==> src/rtl/aclk_controller_if.sv <==
// Keypad/button/display bundle between the alarm-clock control FSM and its
// surroundings. master drives keys/buttons/tick, slave drives datapath controls.
interface aclk_controller_if;
  logic       one_second;
  logic [3:0] key;
  logic       alarm_button;
  logic       time_button;
  logic       shift;
  logic       show_new_time;
  logic       show_a;
  logic       load_new_a;
  logic       load_new_c;
  logic [2:0] digit_count;

  modport master (
    output one_second,
    output key,
    output alarm_button,
    output time_button,
    input  shift,
    input  show_new_time,
    input  show_a,
    input  load_new_a,
    input  load_new_c,
    input  digit_count
  );

  modport slave (
    input  one_second,
    input  key,
    input  alarm_button,
    input  time_button,
    output shift,
    output show_new_time,
    output show_a,
    output load_new_a,
    output load_new_c,
    output digit_count
  );
endinterface

==> src/rtl/aclk_controller.sv <==
// Alarm-clock control FSM: keypad entry, time/alarm load, alarm display, timeout.
// Ports: clk, reset (async, active-high), bus (slave: key/buttons/one_second in,
// shift/show_new_time/show_a/load_new_a/load_new_c/digit_count out).
module aclk_controller #(
  parameter int unsigned TIMEOUT_SEC = 10
) (
  input  logic              clk,
  input  logic              reset,
  aclk_controller_if.slave  bus
);

  typedef enum logic [2:0] {
    SHOW_TIME,
    SHOW_ALARM,
    KEY_STORED,
    KEY_WAITED,
    KEY_ENTRY,
    SET_ALARM_TIME,
    SET_CURRENT_TIME
  } state_t;

  localparam logic [3:0] TO_MAX = 4'(TIMEOUT_SEC);
  localparam logic [2:0] DIG_MAX = 3'd4;
  localparam logic [3:0] NOKEY = 4'd10;

  state_t     state_q;
  state_t     state_d;
  logic [3:0] tmo_q;
  logic [3:0] tmo_d;
  logic [2:0] dig_q;
  logic [2:0] dig_d;

  logic key_digit;
  logic key_none;
  logic timeout;
  logic full;

  // Codes 11..15 behave as NOKEY.
  assign key_digit = (bus.key < NOKEY);
  assign key_none  = !key_digit;
  assign timeout   = (tmo_q == TO_MAX);
  assign full      = (dig_q == DIG_MAX);

  always_ff @(posedge clk or posedge reset) begin
    if (reset) begin
      state_q <= SHOW_TIME;
      tmo_q   <= 4'd0;
      dig_q   <= 3'd0;
    end else begin
      state_q <= state_d;
      tmo_q   <= tmo_d;
      dig_q   <= dig_d;
    end
  end

  always_comb begin
    state_d           = state_q;
    bus.shift         = 1'b0;
    bus.show_new_time = 1'b0;
    bus.show_a        = 1'b0;
    bus.load_new_a    = 1'b0;
    bus.load_new_c    = 1'b0;
    case (state_q)
      SHOW_TIME: begin
        if (bus.alarm_button) begin
          state_d = SHOW_ALARM;
        end else if (key_digit) begin
          state_d = KEY_STORED;
        end
      end
      SHOW_ALARM: begin
        bus.show_a = 1'b1;
        if (!bus.alarm_button) begin
          state_d = SHOW_TIME;
        end
      end
      KEY_STORED: begin
        bus.shift         = 1'b1;
        bus.show_new_time = 1'b1;
        state_d           = KEY_WAITED;
      end
      KEY_WAITED: begin
        bus.show_new_time = 1'b1;
        // Waiting for release, so a held key shifts only once.
        if (key_none) begin
          state_d = KEY_ENTRY;
        end else if (timeout) begin
          state_d = SHOW_TIME;
        end
      end
      KEY_ENTRY: begin
        bus.show_new_time = 1'b1;
        if (bus.alarm_button) begin
          state_d = full ? SET_ALARM_TIME : SHOW_TIME;
        end else if (bus.time_button) begin
          state_d = full ? SET_CURRENT_TIME : SHOW_TIME;
        end else if (key_digit) begin
          state_d = KEY_STORED;
        end else if (timeout) begin
          state_d = SHOW_TIME;
        end
      end
      SET_ALARM_TIME: begin
        bus.load_new_a = 1'b1;
        state_d        = SHOW_TIME;
      end
      SET_CURRENT_TIME: begin
        bus.load_new_c = 1'b1;
        state_d        = SHOW_TIME;
      end
      default: begin
        state_d = SHOW_TIME;
      end
    endcase
  end

  // Inactivity counter: restarts on every stored key, saturates at the limit.
  always_comb begin
    tmo_d = tmo_q;
    case (state_q)
      SHOW_TIME,
      KEY_STORED: begin
        tmo_d = 4'd0;
      end
      KEY_WAITED,
      KEY_ENTRY: begin
        if (bus.one_second && !timeout) begin
          tmo_d = tmo_q + 4'd1;
        end
      end
      default: begin
        tmo_d = tmo_q;
      end
    endcase
  end

  // Digits entered this session; the datapath keeps only the last four.
  always_comb begin
    dig_d = dig_q;
    case (state_q)
      SHOW_TIME: begin
        dig_d = 3'd0;
      end
      KEY_STORED: begin
        if (!full) begin
          dig_d = dig_q + 3'd1;
        end
      end
      default: begin
        dig_d = dig_q;
      end
    endcase
  end

  assign bus.digit_count = dig_q;

endmodule
==> src/flat_wrapper.sv <==
// flat-port wrapper written by rule: the top's interface ports become plain ports
module aclk_controller_flat 
#(
  parameter int unsigned TIMEOUT_SEC = 10
)
  (clk, reset, bus_one_second, bus_key, bus_alarm_button, bus_time_button, bus_shift, bus_show_new_time, bus_show_a, bus_load_new_a, bus_load_new_c, bus_digit_count);
  aclk_controller_if bus_i ();
  input  logic clk;
  input  logic reset;
  input wire logic [$bits(bus_i.one_second)-1:0] bus_one_second;
  input wire logic [$bits(bus_i.key)-1:0] bus_key;
  input wire logic [$bits(bus_i.alarm_button)-1:0] bus_alarm_button;
  input wire logic [$bits(bus_i.time_button)-1:0] bus_time_button;
  output wire logic [$bits(bus_i.shift)-1:0] bus_shift;
  output wire logic [$bits(bus_i.show_new_time)-1:0] bus_show_new_time;
  output wire logic [$bits(bus_i.show_a)-1:0] bus_show_a;
  output wire logic [$bits(bus_i.load_new_a)-1:0] bus_load_new_a;
  output wire logic [$bits(bus_i.load_new_c)-1:0] bus_load_new_c;
  output wire logic [$bits(bus_i.digit_count)-1:0] bus_digit_count;
  assign bus_i.one_second = bus_one_second;
  assign bus_i.key = bus_key;
  assign bus_i.alarm_button = bus_alarm_button;
  assign bus_i.time_button = bus_time_button;
  assign bus_shift = bus_i.shift;
  assign bus_show_new_time = bus_i.show_new_time;
  assign bus_show_a = bus_i.show_a;
  assign bus_load_new_a = bus_i.load_new_a;
  assign bus_load_new_c = bus_i.load_new_c;
  assign bus_digit_count = bus_i.digit_count;
  aclk_controller #(.TIMEOUT_SEC(TIMEOUT_SEC)) u_core (.clk(clk), .reset(reset), .bus(bus_i));
endmodule
==> config.mk <==
export PLATFORM = asap7
export DESIGN_NAME = aclk_controller_flat
export DESIGN_NICKNAME = d
export VERILOG_FILES = /design/src/rtl/aclk_controller_if.sv /design/src/rtl/aclk_controller.sv /design/src/flat_wrapper.sv
export SDC_FILE = /design/constraint.sdc
export NUM_CORES = 1
export LEC_CHECK = 0
export BUFFER_PORTS_ARGS = -buffer_cell BUFx4_ASAP7_75t_R
export CAP_MARGIN = 20
export CORE_ASPECT_RATIO = 0.7
export CORE_MARGIN = 1.2
export CORE_UTILIZATION = 36
export CORNER = TC
export CTS_CLUSTER_DIAMETER = 20
export DETAILED_ROUTE_END_ITERATION = 6
export PLACE_DENSITY_LB_ADDON = 0.08
export SETUP_SLACK_MARGIN = 5.0
export SYNTH_ARGS = -nofsm -noshare
export SYNTH_HDL_FRONTEND = slang
export SYNTH_SLANG_ARGS = --single-unit
==> constraint.sdc <==
# times in ps, capacitances in fF
create_clock -name clk -period 220 [get_ports clk]
set_input_delay 11 -clock clk [delete_from_list [all_inputs] [get_ports clk]]
set_output_delay 11 -clock clk [all_outputs]
set_load 3 [all_outputs]
# ---- Word-level counts from Yosys, hierarchy flattened
# Index checks and enable logic that the tools add are counted.
dict set report word_totals {
  elab_cells 49
  input_bits 9
  mem_bits_ro 0
  regBits 10
  ram_bits 0
  output_inout_bits 8
  mem_count 0
  latchBits 0
}
dict set report classes {
  add_sub_neg 2
  n_mul 0
  div_mod_pow 0
  mux 20
  n_lt_le_gt_ge 1
  bitwise_logic 0
  n_eq_ne 12
  shift 0
  reduce_logical 11
}
# cell count
set op_table {}
lappend op_table {{$mux W3} 11}
lappend op_table {{$pmux W3 S5} 1}
lappend op_table {{$eq A3 B3 Y1 const B} 4}
lappend op_table {{$pmux W4 S2} 1}
lappend op_table {{$eq A3 B2 Y1 const B} 2}
lappend op_table {{$pmux W3 S2} 1}
lappend op_table {{$reduce_and A2 Y1} 3}
lappend op_table {{$mux W1} 5}
lappend op_table {{$add A4 B1 Y4 const B} 1}
lappend op_table {{$eq A4 B4 Y1 const B} 1}
lappend op_table {{$lt A4 B4 Y1 const B} 1}
lappend op_table {{$mux W4} 1}
lappend op_table {{$ne A2 B2 Y1 const B} 2}
lappend op_table {{$reduce_bool A2 Y1} 2}
lappend op_table {{$reduce_or A2 Y1} 2}
lappend op_table {{$add A3 B1 Y3 const B} 1}
lappend op_table {{$eq A3 B1 Y1 const B} 1}
lappend op_table {{$logic_not A3 Y1} 1}
lappend op_table {{$ne A3 B2 Y1 const B} 1}
lappend op_table {{$reduce_or A3 Y1} 1}
lappend op_table {{$ne A2 B1 Y1 const B} 1}
lappend op_table {{$logic_and A1 B1 Y1} 1}
lappend op_table {{$logic_not A1 Y1} 1}

# ---- Depth between registers and ports, before layout
# Gate-level depths: netlist (run 1).
dict set report logic_depth {
  word_depth 6
  ltp_mapped 6
  depth_no_buf 5
}

# ---- Least setup slack after synthesis (run 1)
# No wires, ideal clock.
dict set report synth_timing {
  path_type {register to register}
  start {reg u_core.state_q[0]}
  end {reg u_core.tmo_q[3]}
  required_ps 199.6
  period_less_slack_ps 228.0
  t_arrival_ps 207.6
  setup_slack_ps -8.0
  setup_ps 20.4
  path_stages_with_launch 7
  n_path_buf 1
  cell_sequence {DFFASRHQNx1 BUFx6f NAND2x2 OR3x1 OA211x2 OAI21x1 AND3x2}
}
dict set report synth_between {
  elab_chain_cells 4
  elab_cells_between_ends 10
  cone_classes {eq/ne (4); mux (1); reduce/logical (5)}
}
# item line_no
set synth_lines {}
lappend synth_lines {{from (decl)} aclk_controller.sv:26} ;# state_t state_q;
lappend synth_lines {{from (signal assigned)} aclk_controller.sv:50} ;# state_q <= state_d;
lappend synth_lines {{$eq A3 B2 Y1 (tied with other cells)} aclk_controller.sv:120} ;# case (state_q)
lappend synth_lines {{$reduce_or A2 Y1} aclk_controller.sv:120}
lappend synth_lines {{$ne A2 B1 Y1 (no source line) / $reduce_bool A2 Y1 (equally long branches)} -}
lappend synth_lines {{$reduce_and A2 Y1 (no source line)} -}
lappend synth_lines {{to (signal assigned)} aclk_controller.sv:51} ;# tmo_q <= tmo_d;
lappend synth_lines {{to (decl)} aclk_controller.sv:28} ;# logic [3:0] tmo_q;
# Parallel ways exist; a longest one is shown, timed or not.
# A chain may end at the register's enable or synchronous reset.

# ---- Final worst setup path (run 1)
dict set report layout_timing {
  start {reg u_core.state_q[1]}
  end {reg u_core.tmo_q[0]}
}
# The elaborated chain is that of the path after synthesis.

==> results of run 1 <==
## layout make-up
class / instances / area, µm² / share of cell area
Clock buffer: 4 / 0.394 / 0.0240
Multi-Input combinational cell: 60 / 6.12 / 0.374
Timing Repair Buffer: 41 / 4.14 / 0.253
Sequential cell: 10 / 3.79 / 0.231
Tie cell: 10 / 0.437 / 0.0267
Inverter: 12 / 0.569 / 0.0347
Tap cell: 32 / 0.933 / 0.0569
## Yosys cell counts
library cell  count  area (µm²)
XNOR2x1           1       0.175
AND2x2            1      0.0875
DFFASRHQNx1      10        3.79
BUFx6f            1       0.146
OAI21x1           6       0.700
INVx2             1      0.0583
BUFx2             2       0.146
NAND2x1           6       0.525
OR3x1             7       0.612
BUFx3             1      0.0875
XOR2x2            1       0.160
TIEHIx1           1      0.0437
INVx1            11       0.481
AND4x1            1       0.102
AO32x1            1       0.117
OAI22x1           1       0.146
OR4x1             2       0.204
AND3x1            7       0.612
AO21x1            9       0.787
OR2x2             3       0.262
AND3x2            1       0.102
NAND2x2           1       0.146
OA21x2            7       0.714
NOR2x1            1      0.0875
OA211x2           4       0.467
## power breakdown
| part | leakage, nW | total, mW | internal (mW) | switching (mW) |
|---|---|---|---|---|
| registers | 1.58 | 0.0896 | 0.0714 | 0.0182 |
| clock network | 0.443 | 0.0492 | 0.0290 | 0.0201 |
| logic | 12.6 | 0.321 | 0.178 | 0.143 |
## metal layers
layer,vias to the layer above,share of wire,GRT usage
M6,0,0,0
M2,487,0.41,0.115
M1,388,-,-
M7,-,0,0
M5,0,0.030,0.0158
M4,13,0.10,0.0275
M3,48,0.46,0.0902
## cells by family after synthesis
| group | count (synthesis) |
|---|---|
| XOR/XNOR | 2 |
| buffers and inverters | 16 |
| other | 1 |
| AND/OR/NAND/NOR | 30 |
| flip-flops | 10 |
| AO/OA/AOI/OAI | 28 |
## registers in the layout, indices dropped and copies added, names as in the netlist
name,flops
u_core.bus.digit_count,3
u_core.state_q,3
u_core.tmo_q,4
## worst max path at each step
stage / startpoint / to / slack [ps] / cells after the start
6_report: u_core.state_q[1] / u_core.tmo_q[0] / -15 / 6
5_1_grt: u_core.state_q[1] / u_core.state_q[2] / -20 / 6
4_1_cts: u_core.state_q[1] / u_core.tmo_q[0] / -15 / 6
3_5_place_dp: u_core.state_q[1] / u_core.tmo_q[3] / -7 / 4
3_3_place_gp: u_core.state_q[1] / u_core.tmo_q[3] / -4 / 4
2_1_floorplan: u_core.state_q[0] / u_core.tmo_q[3] / -6 / 6
## critical path, cell delays in order (launching register included)
cell and delay (ps):
DFFASRHQNx1 78, BUFx3 33, BUFx6f 19, OR3x1 31, OR3x1 32, OAI21x1 9, AO21x1 17
## per-stage QoR
step	setup slack [ps]	power, mW	cells
after floorplan	-6.01	0.280	96
after global placement	-4.03	0.366	157
after detailed placement	-7.23	0.366	157
after CTS	-15.1	0.462	168
after global routing	-20.3	0.481	169
final	-14.9	0.460	169
## what timing repair did
action,in CTS,in global routing
endpoints found under the hold margin,10,0
gates resized for setup,14,0
endpoints found under the setup margin,12,12
setup buffers,6,1
pin swaps,4,1
hold buffers,1,0
==> impl.org, run 1 <==
** Die
- Measured along the x axis, the die boundary spans 8.93 µm.
- For this configuration, the core starts out at a cell density of 0.384.
- Die area :: 62.3 µm²
- Core footprint :: between 20 and 30 µm²
- In this run the count of I/O pins placed on the die edge is 17.
- Row count :: 16
- Height of the die :: 6.97 µm

** Yosys
- Of the total synthesized cell area, the portion taken by XOR and XNOR cells is 0.0312.
- Post-synthesis cell type count :: 25
- A synthesized cell averages ~0.12 µm².
- Sequential fraction of the synthesis area :: 0.352
- By area, the combinational part of the netlist is dominated by compound AO/OA/AOI/OAI gates.
- Post-synthesis simple-gate area fraction :: 0.255
- Synthesis handed over a netlist of 87 instances.
- The synthesized design contains 10 register bits.
- Fraction of the mapped netlist area in compound gates :: 0.272
- After synthesis the cells add up to 10.8 µm².
- For this run, the number of Yosys warnings is 1.
- Post-synthesis share of cell area spent on full adders, half adders and majority gates :: 0

** Worst hold path
- End point of the worst hold path :: u_core.state_q[0]
- In this run the worst hold path is classified as primary input to register.
- Worst min-delay path startpoint :: bus_alarm_button
- Counting instances, the worst hold path has a depth of 3.

** Timing
- The tightest hold path in the finished design has a slack of 2.34 ps.
- Max-slew violation total from the final report :: 0
- Count of final hold-check violations :: 0
- Share of the clock period used by the worst path after layout :: 1.07
- The routed design could run at a clock period as short as 235 ps.
- Worst slew pin tran :: 89.2 ps
- After layout, the worst setup slack is -14.9 ps.
- Adding up every negative setup slack in the final design gives -107 ps.
- For this run, the top clock speed supported by timing is between 4 and 5 GHz.
- Maximum clock skew at final layout :: 3.52 ps
- Setup repair after global routing missed its margin :: true
- Number of setup violations in the final report :: 12
- Normalized max-slew margin :: 0.721

** Placement
- At the end of routability-driven placement, the weighted congestion stood at slightly above 0.5.
- Buffers placed on the I/O ports in this run total 15.
- Detailed placement ended at an HPWL of approximately 180 µm.
- After detailed placement, the total cell area comes to 14.8 µm².

** Final layout
- Most frequent cells in the layout :: BUFx3 (21), BUFx4 (11), DFFASRHQNx1 (10), TIEHIx1 (10)
- The number of antenna diodes in the final layout is 0.
- Most common cell after layout, fill and taps aside :: BUFx3
- Net count of the finished layout :: 147
- Fill cells in the final layout number 163.
- Final non-filler cell area :: 16.4 µm²
- In the final layout, the share of cells above drive strength 1 is 0.496.
- Compared with the post-synthesis result, the final layout area differs by 52.3%.
- For this run, the share of the core covered by cells in the final layout is 0.585.

** Clocking
- Clock latency at the later pin of the worst-skew pair :: between 40 and 50 ps
- TritonCTS built the clock tree.
- Number of H-tree levels :: 1
- Counting along the longest clock path gives a buffer depth of 2.
- Total clock buffers created by CTS :: 3
- Total number of clock tree sinks :: 10
- After clock tree synthesis, the clock-pin slew on the worst setup and hold paths is 23 ps.
- Clock Root Buffer :: BUFx2

** Critical path
- Sort of element at the end of the critical path :: register
- In this run the worst path has a maximum fanout of 4.
- R2r endpoint :: u_core.tmo_q[0]
- Minimum setup slack among reg-to-reg paths :: -15 ps
- The worst setup path is launched from a register.
- Type of the worst setup path :: register to register
- Required arrival time at the worst endpoint :: 247 ps
- Worst reg-to-reg path cell count :: 6
- Worst R2R Start :: u_core.state_q[1]
- Arrival time of data at the critical path endpoint :: about 260 ps

** Status
- Violated checks :: setup timing
- Result of the run :: complete, but fails checks

** Route
- DRC Markers :: 0
- Detailed-route vias per instance :: 5.54
- M4 routed wirelength :: 23 µm
- The detail route stage leaves a number of antenna-violating nets equal to 0.
- Average wire per cell in the routed design :: between 1 and 1.5 µm
- In the detailed route, the total length drawn on M3 is 106 µm.
- Detailed routing inserted a total of between 900 and 1000 vias.
- Number of iterations in the first detailed-routing pass :: 3
- Total wirelength of the detailed-routed design :: 231 µm
- The detailed router finished its first iteration with 31 violations.
- Wire length on M2 :: 94 µm

** Global route
- Vias in the first global route :: 912
- Largest net degree at the start of global routing :: 11
- After global routing the overflow that remains totals 0.
- First-pass GRT wire length :: 396 µm
- For this run, the total global-route usage over all layers was measured as 0.0504.

** Power and ir drop
- The analysis attributes to cell leakage a power of 14.6 nW.
- Maximum resistive drop on vdd :: approximately 5.0 mV
- Cell area power density :: roughly 28000 mW/mm²

** Run
- Across the run, the number of max-cap violations was 0.
No activity file was read; power rests on OpenSTA's default activity.
==> run 2, diff against run 1 <==
BUFFER_PORTS_ARGS = -buffer_cell BUFx2_ASAP7_75t_R   (was -buffer_cell BUFx4_ASAP7_75t_R)
==> impl.org, run 2 (same netlist as run 1, synthesis figures left out) <==
** Final layout
- Most common cell after layout, fill and taps aside :: BUFx3
- Relative to the synthesized area, the layout overhead comes to 49.7%.
- Largest register FFs :: 4 (unchanged)
- Final non-filler cell area :: 16.1 µm² (-1.7%)
- Fraction of layout instances using a drive strength above 1 :: 0.507 (+0.0108)
- Antenna diode instance count :: 0 (unchanged)
- Net count of the finished layout :: 150 (+2.0%)
- Most frequent cells in the layout :: BUFx3 (29), BUFx2 (15), DFFASRHQNx1 (10), TIEHIx1 (10)
- More flip-flops sit in one register than any other, and that register is u_core.tmo_q.

** Route
- DRC Markers :: 0 (unchanged)
- The remaining antenna violation count after routing came to 0 (unchanged).
- The mean number of vias per cell was 5.60 (+1.2%).
- The detailed-route wire length was 231 µm (unchanged).
- The number of violations reported at the end of detailed-routing iteration 0 was 14 (-55%).
- Vias :: 964 (+3.0%)
- Average wire per cell in the routed design :: 1.34 µm (-1.7%)
- The number of optimization iterations in the first detailed-route pass was 2 (-1).

** Status
- Result of the run :: complete, but fails checks
- Violated checks :: setup timing

** Die
- Core footprint :: 28.0 µm² (unchanged)
- Height of the die :: 6.97 µm (unchanged)
- Horizontal die dimension :: 8.93 µm (unchanged)
- Row count :: 16 (unchanged)
- The total die area is 62.3 µm² (unchanged).
- The I/O pin total came to 17 (unchanged).
- The effective utilization at floorplan was 0.384 (unchanged).

** Clocking
- The total clock sinks came to 10 (unchanged).
- Register clock-pin slew on the reported worst setup and hold paths :: 22 ps (about the same)
- Total clock buffers created by CTS :: 3 (unchanged)
- Number of H-tree levels :: 1 (unchanged)
- Maximum buffer depth of the clock tree :: 2 (unchanged)
- TritonCTS built the clock tree.
- The worst-skew pair later-pin latency is 40 ps (about the same).
- Clock Root Buffer :: BUFx2

** Critical path
- Arrival time of data at the critical path endpoint :: 259 ps (-2 ps)
- STA classifies the critical path startpoint as a register.
- The worst register-to-register path begins at u_core.state_q[1].
- The worst path buffer plus inverter count is 1 (-1).
- Chain of cells forming the critical path :: BUFx3, OR4x1, OA211x2, OAI21x1, AND3x2
- The slowest stage of the critical path belongs to the cell DFFASRHQNx1.
- The setup path with the least slack is of type register to register.
- Critical path origin :: u_core.state_q[1]
- Maximum fanout encountered on the critical timing path :: 5 (+1)
- The delay of the slowest cell on the worst path was 64 ps (-14 ps).
- Sort of element at the end of the critical path :: register
- The data required time at the worst endpoint is 246 ps (about the same).
- Grouping stages by cell kind, the critical path spends the most delay in flip-flops.

** Global route
- Global router's overall resource usage :: 0.0497 (-0.000715)
- The global-route wire length before repair came to 393 µm (-0.76%).
- GRT Residual Overflow :: 0 (unchanged)
- Vias in the first global route :: 895 (-1.9%)
- The largest net degree at the start of global routing came to 11 (unchanged).

** Timing
- Number of setup violations in the final report :: 10 (-2)
- Maximum clock rate :: 4.29 GHz (+0.69%)
- The worst slack on hold paths is 2.56 ps (+0.217 ps).
- Share of the clock period used by the worst path after layout :: 1.06 (-0.00736)
- The max-slew violation count is 0 (unchanged).
- The post-route worst setup slack came to -13.3 ps (+1.62 ps).
- Normalized max-slew margin :: 0.727 (+0.00569)
- The final clock skew is 3.04 ps (-0.481 ps).
- Setup_tns :: -72.3 ps (+34.9 ps)
- Post-layout min period :: 233 ps (-1.62 ps)
- The count of final hold-check violations is 0 (unchanged).
- Setup repair after global routing could not meet its margin everywhere.
- Worst slew pin tran :: 87.4 ps (-1.82 ps)

** Placement
- DP Area :: 14.5 µm² (-2.4%)
- The count of port buffers added during placement was 15 (unchanged).
- The sum of net half-perimeters after detailed placement is 184 µm (+1.7%).
- The final weighted congestion in routability-driven placement was 0.501 (-0.89%).

** Run
- Max-cap violations :: 0 (unchanged)

** Power and ir drop
- Cell area power density :: 28400 mW/mm² (+1.3%)
- The leakage component of the power is 13.7 nW (-5.9%).
- The worst-case vdd ir drop was 5.08 mV (+2.3%).
- Power consumption :: 0.458 mW (-0.44%)

** Worst hold path
- Hold Path Class :: primary input to asynchronous set/reset pin
run 2: changes by cell type in the layout (fill, tap and decap cells not counted), sizes merged:
| cell | previous run | this run |
|---|---|---|
| BUF | 45 | 48 |
run 2: area by class of cell:
type	count	area [µm²]
fillers	152	11.9
repair buffers	44	3.85
well taps	32	0.933
tie cells	10	0.437
flip-flops and latches	10	3.79
clock buffers	4	0.394
inverters	12	0.583
multi-input cells	60	6.12
run 2: repair_timing:
item,CTS,global route
setup buffers,8,2
pin swaps,8,4
cloned,0,0
endpoints found under the setup margin,11,15
resized for setup,12,0
hold buffers,2,0
endpoints found under the hold margin,11,0
run 2: final timing paths:
check	cells after the start	slack [ps]	endpoint
setup / recovery	5	-13	u_core.tmo_q[3]
hold reg to reg	2	86	u_core.bus.digit_count[2]
setup reg to reg	5	-13	u_core.tmo_q[3]
max in group asynchronous	3	194	u_core.bus.digit_count[0]
min in group clk	3	10	u_core.state_q[2]
hold / removal	3	3	u_core.tmo_q[3]
run 2: worst min-delay path, cell delays in order:
cell   delay [ps]
BUFx2          15
BUFx2          17
INVx1          36
run 2: stage by stage:
stage                util  instances  setup slack (ps)
floorplan               -         96             -6.01
global placement    0.517        158             -4.35
detailed placement  0.517        158             -6.50
CTS                 0.576        172             -12.9
global route        0.576        172             -21.2
finish              0.576        172             -13.3
run 2: per-layer routing:
layer / GRT usage / part of all wire / routed length (µm)
M3: 0.0948 / 0.47 / 108
M2: 0.111 / 0.44 / 101
M5: 0.0124 / 0.030 / 7
M4: 0.0248 / 0.061 / 14
M7: 0 / 0 / 0
M6: 0 / 0 / 0
run 2: power breakdown:
part / switching, mW / leakage [nW] / internal (mW) / total, mW
combinational: 0.146 / 11.7 / 0.175 / 0.321
clock: 0.0194 / 0.443 / 0.0290 / 0.0485
sequential: 0.0168 / 1.58 / 0.0714 / 0.0882
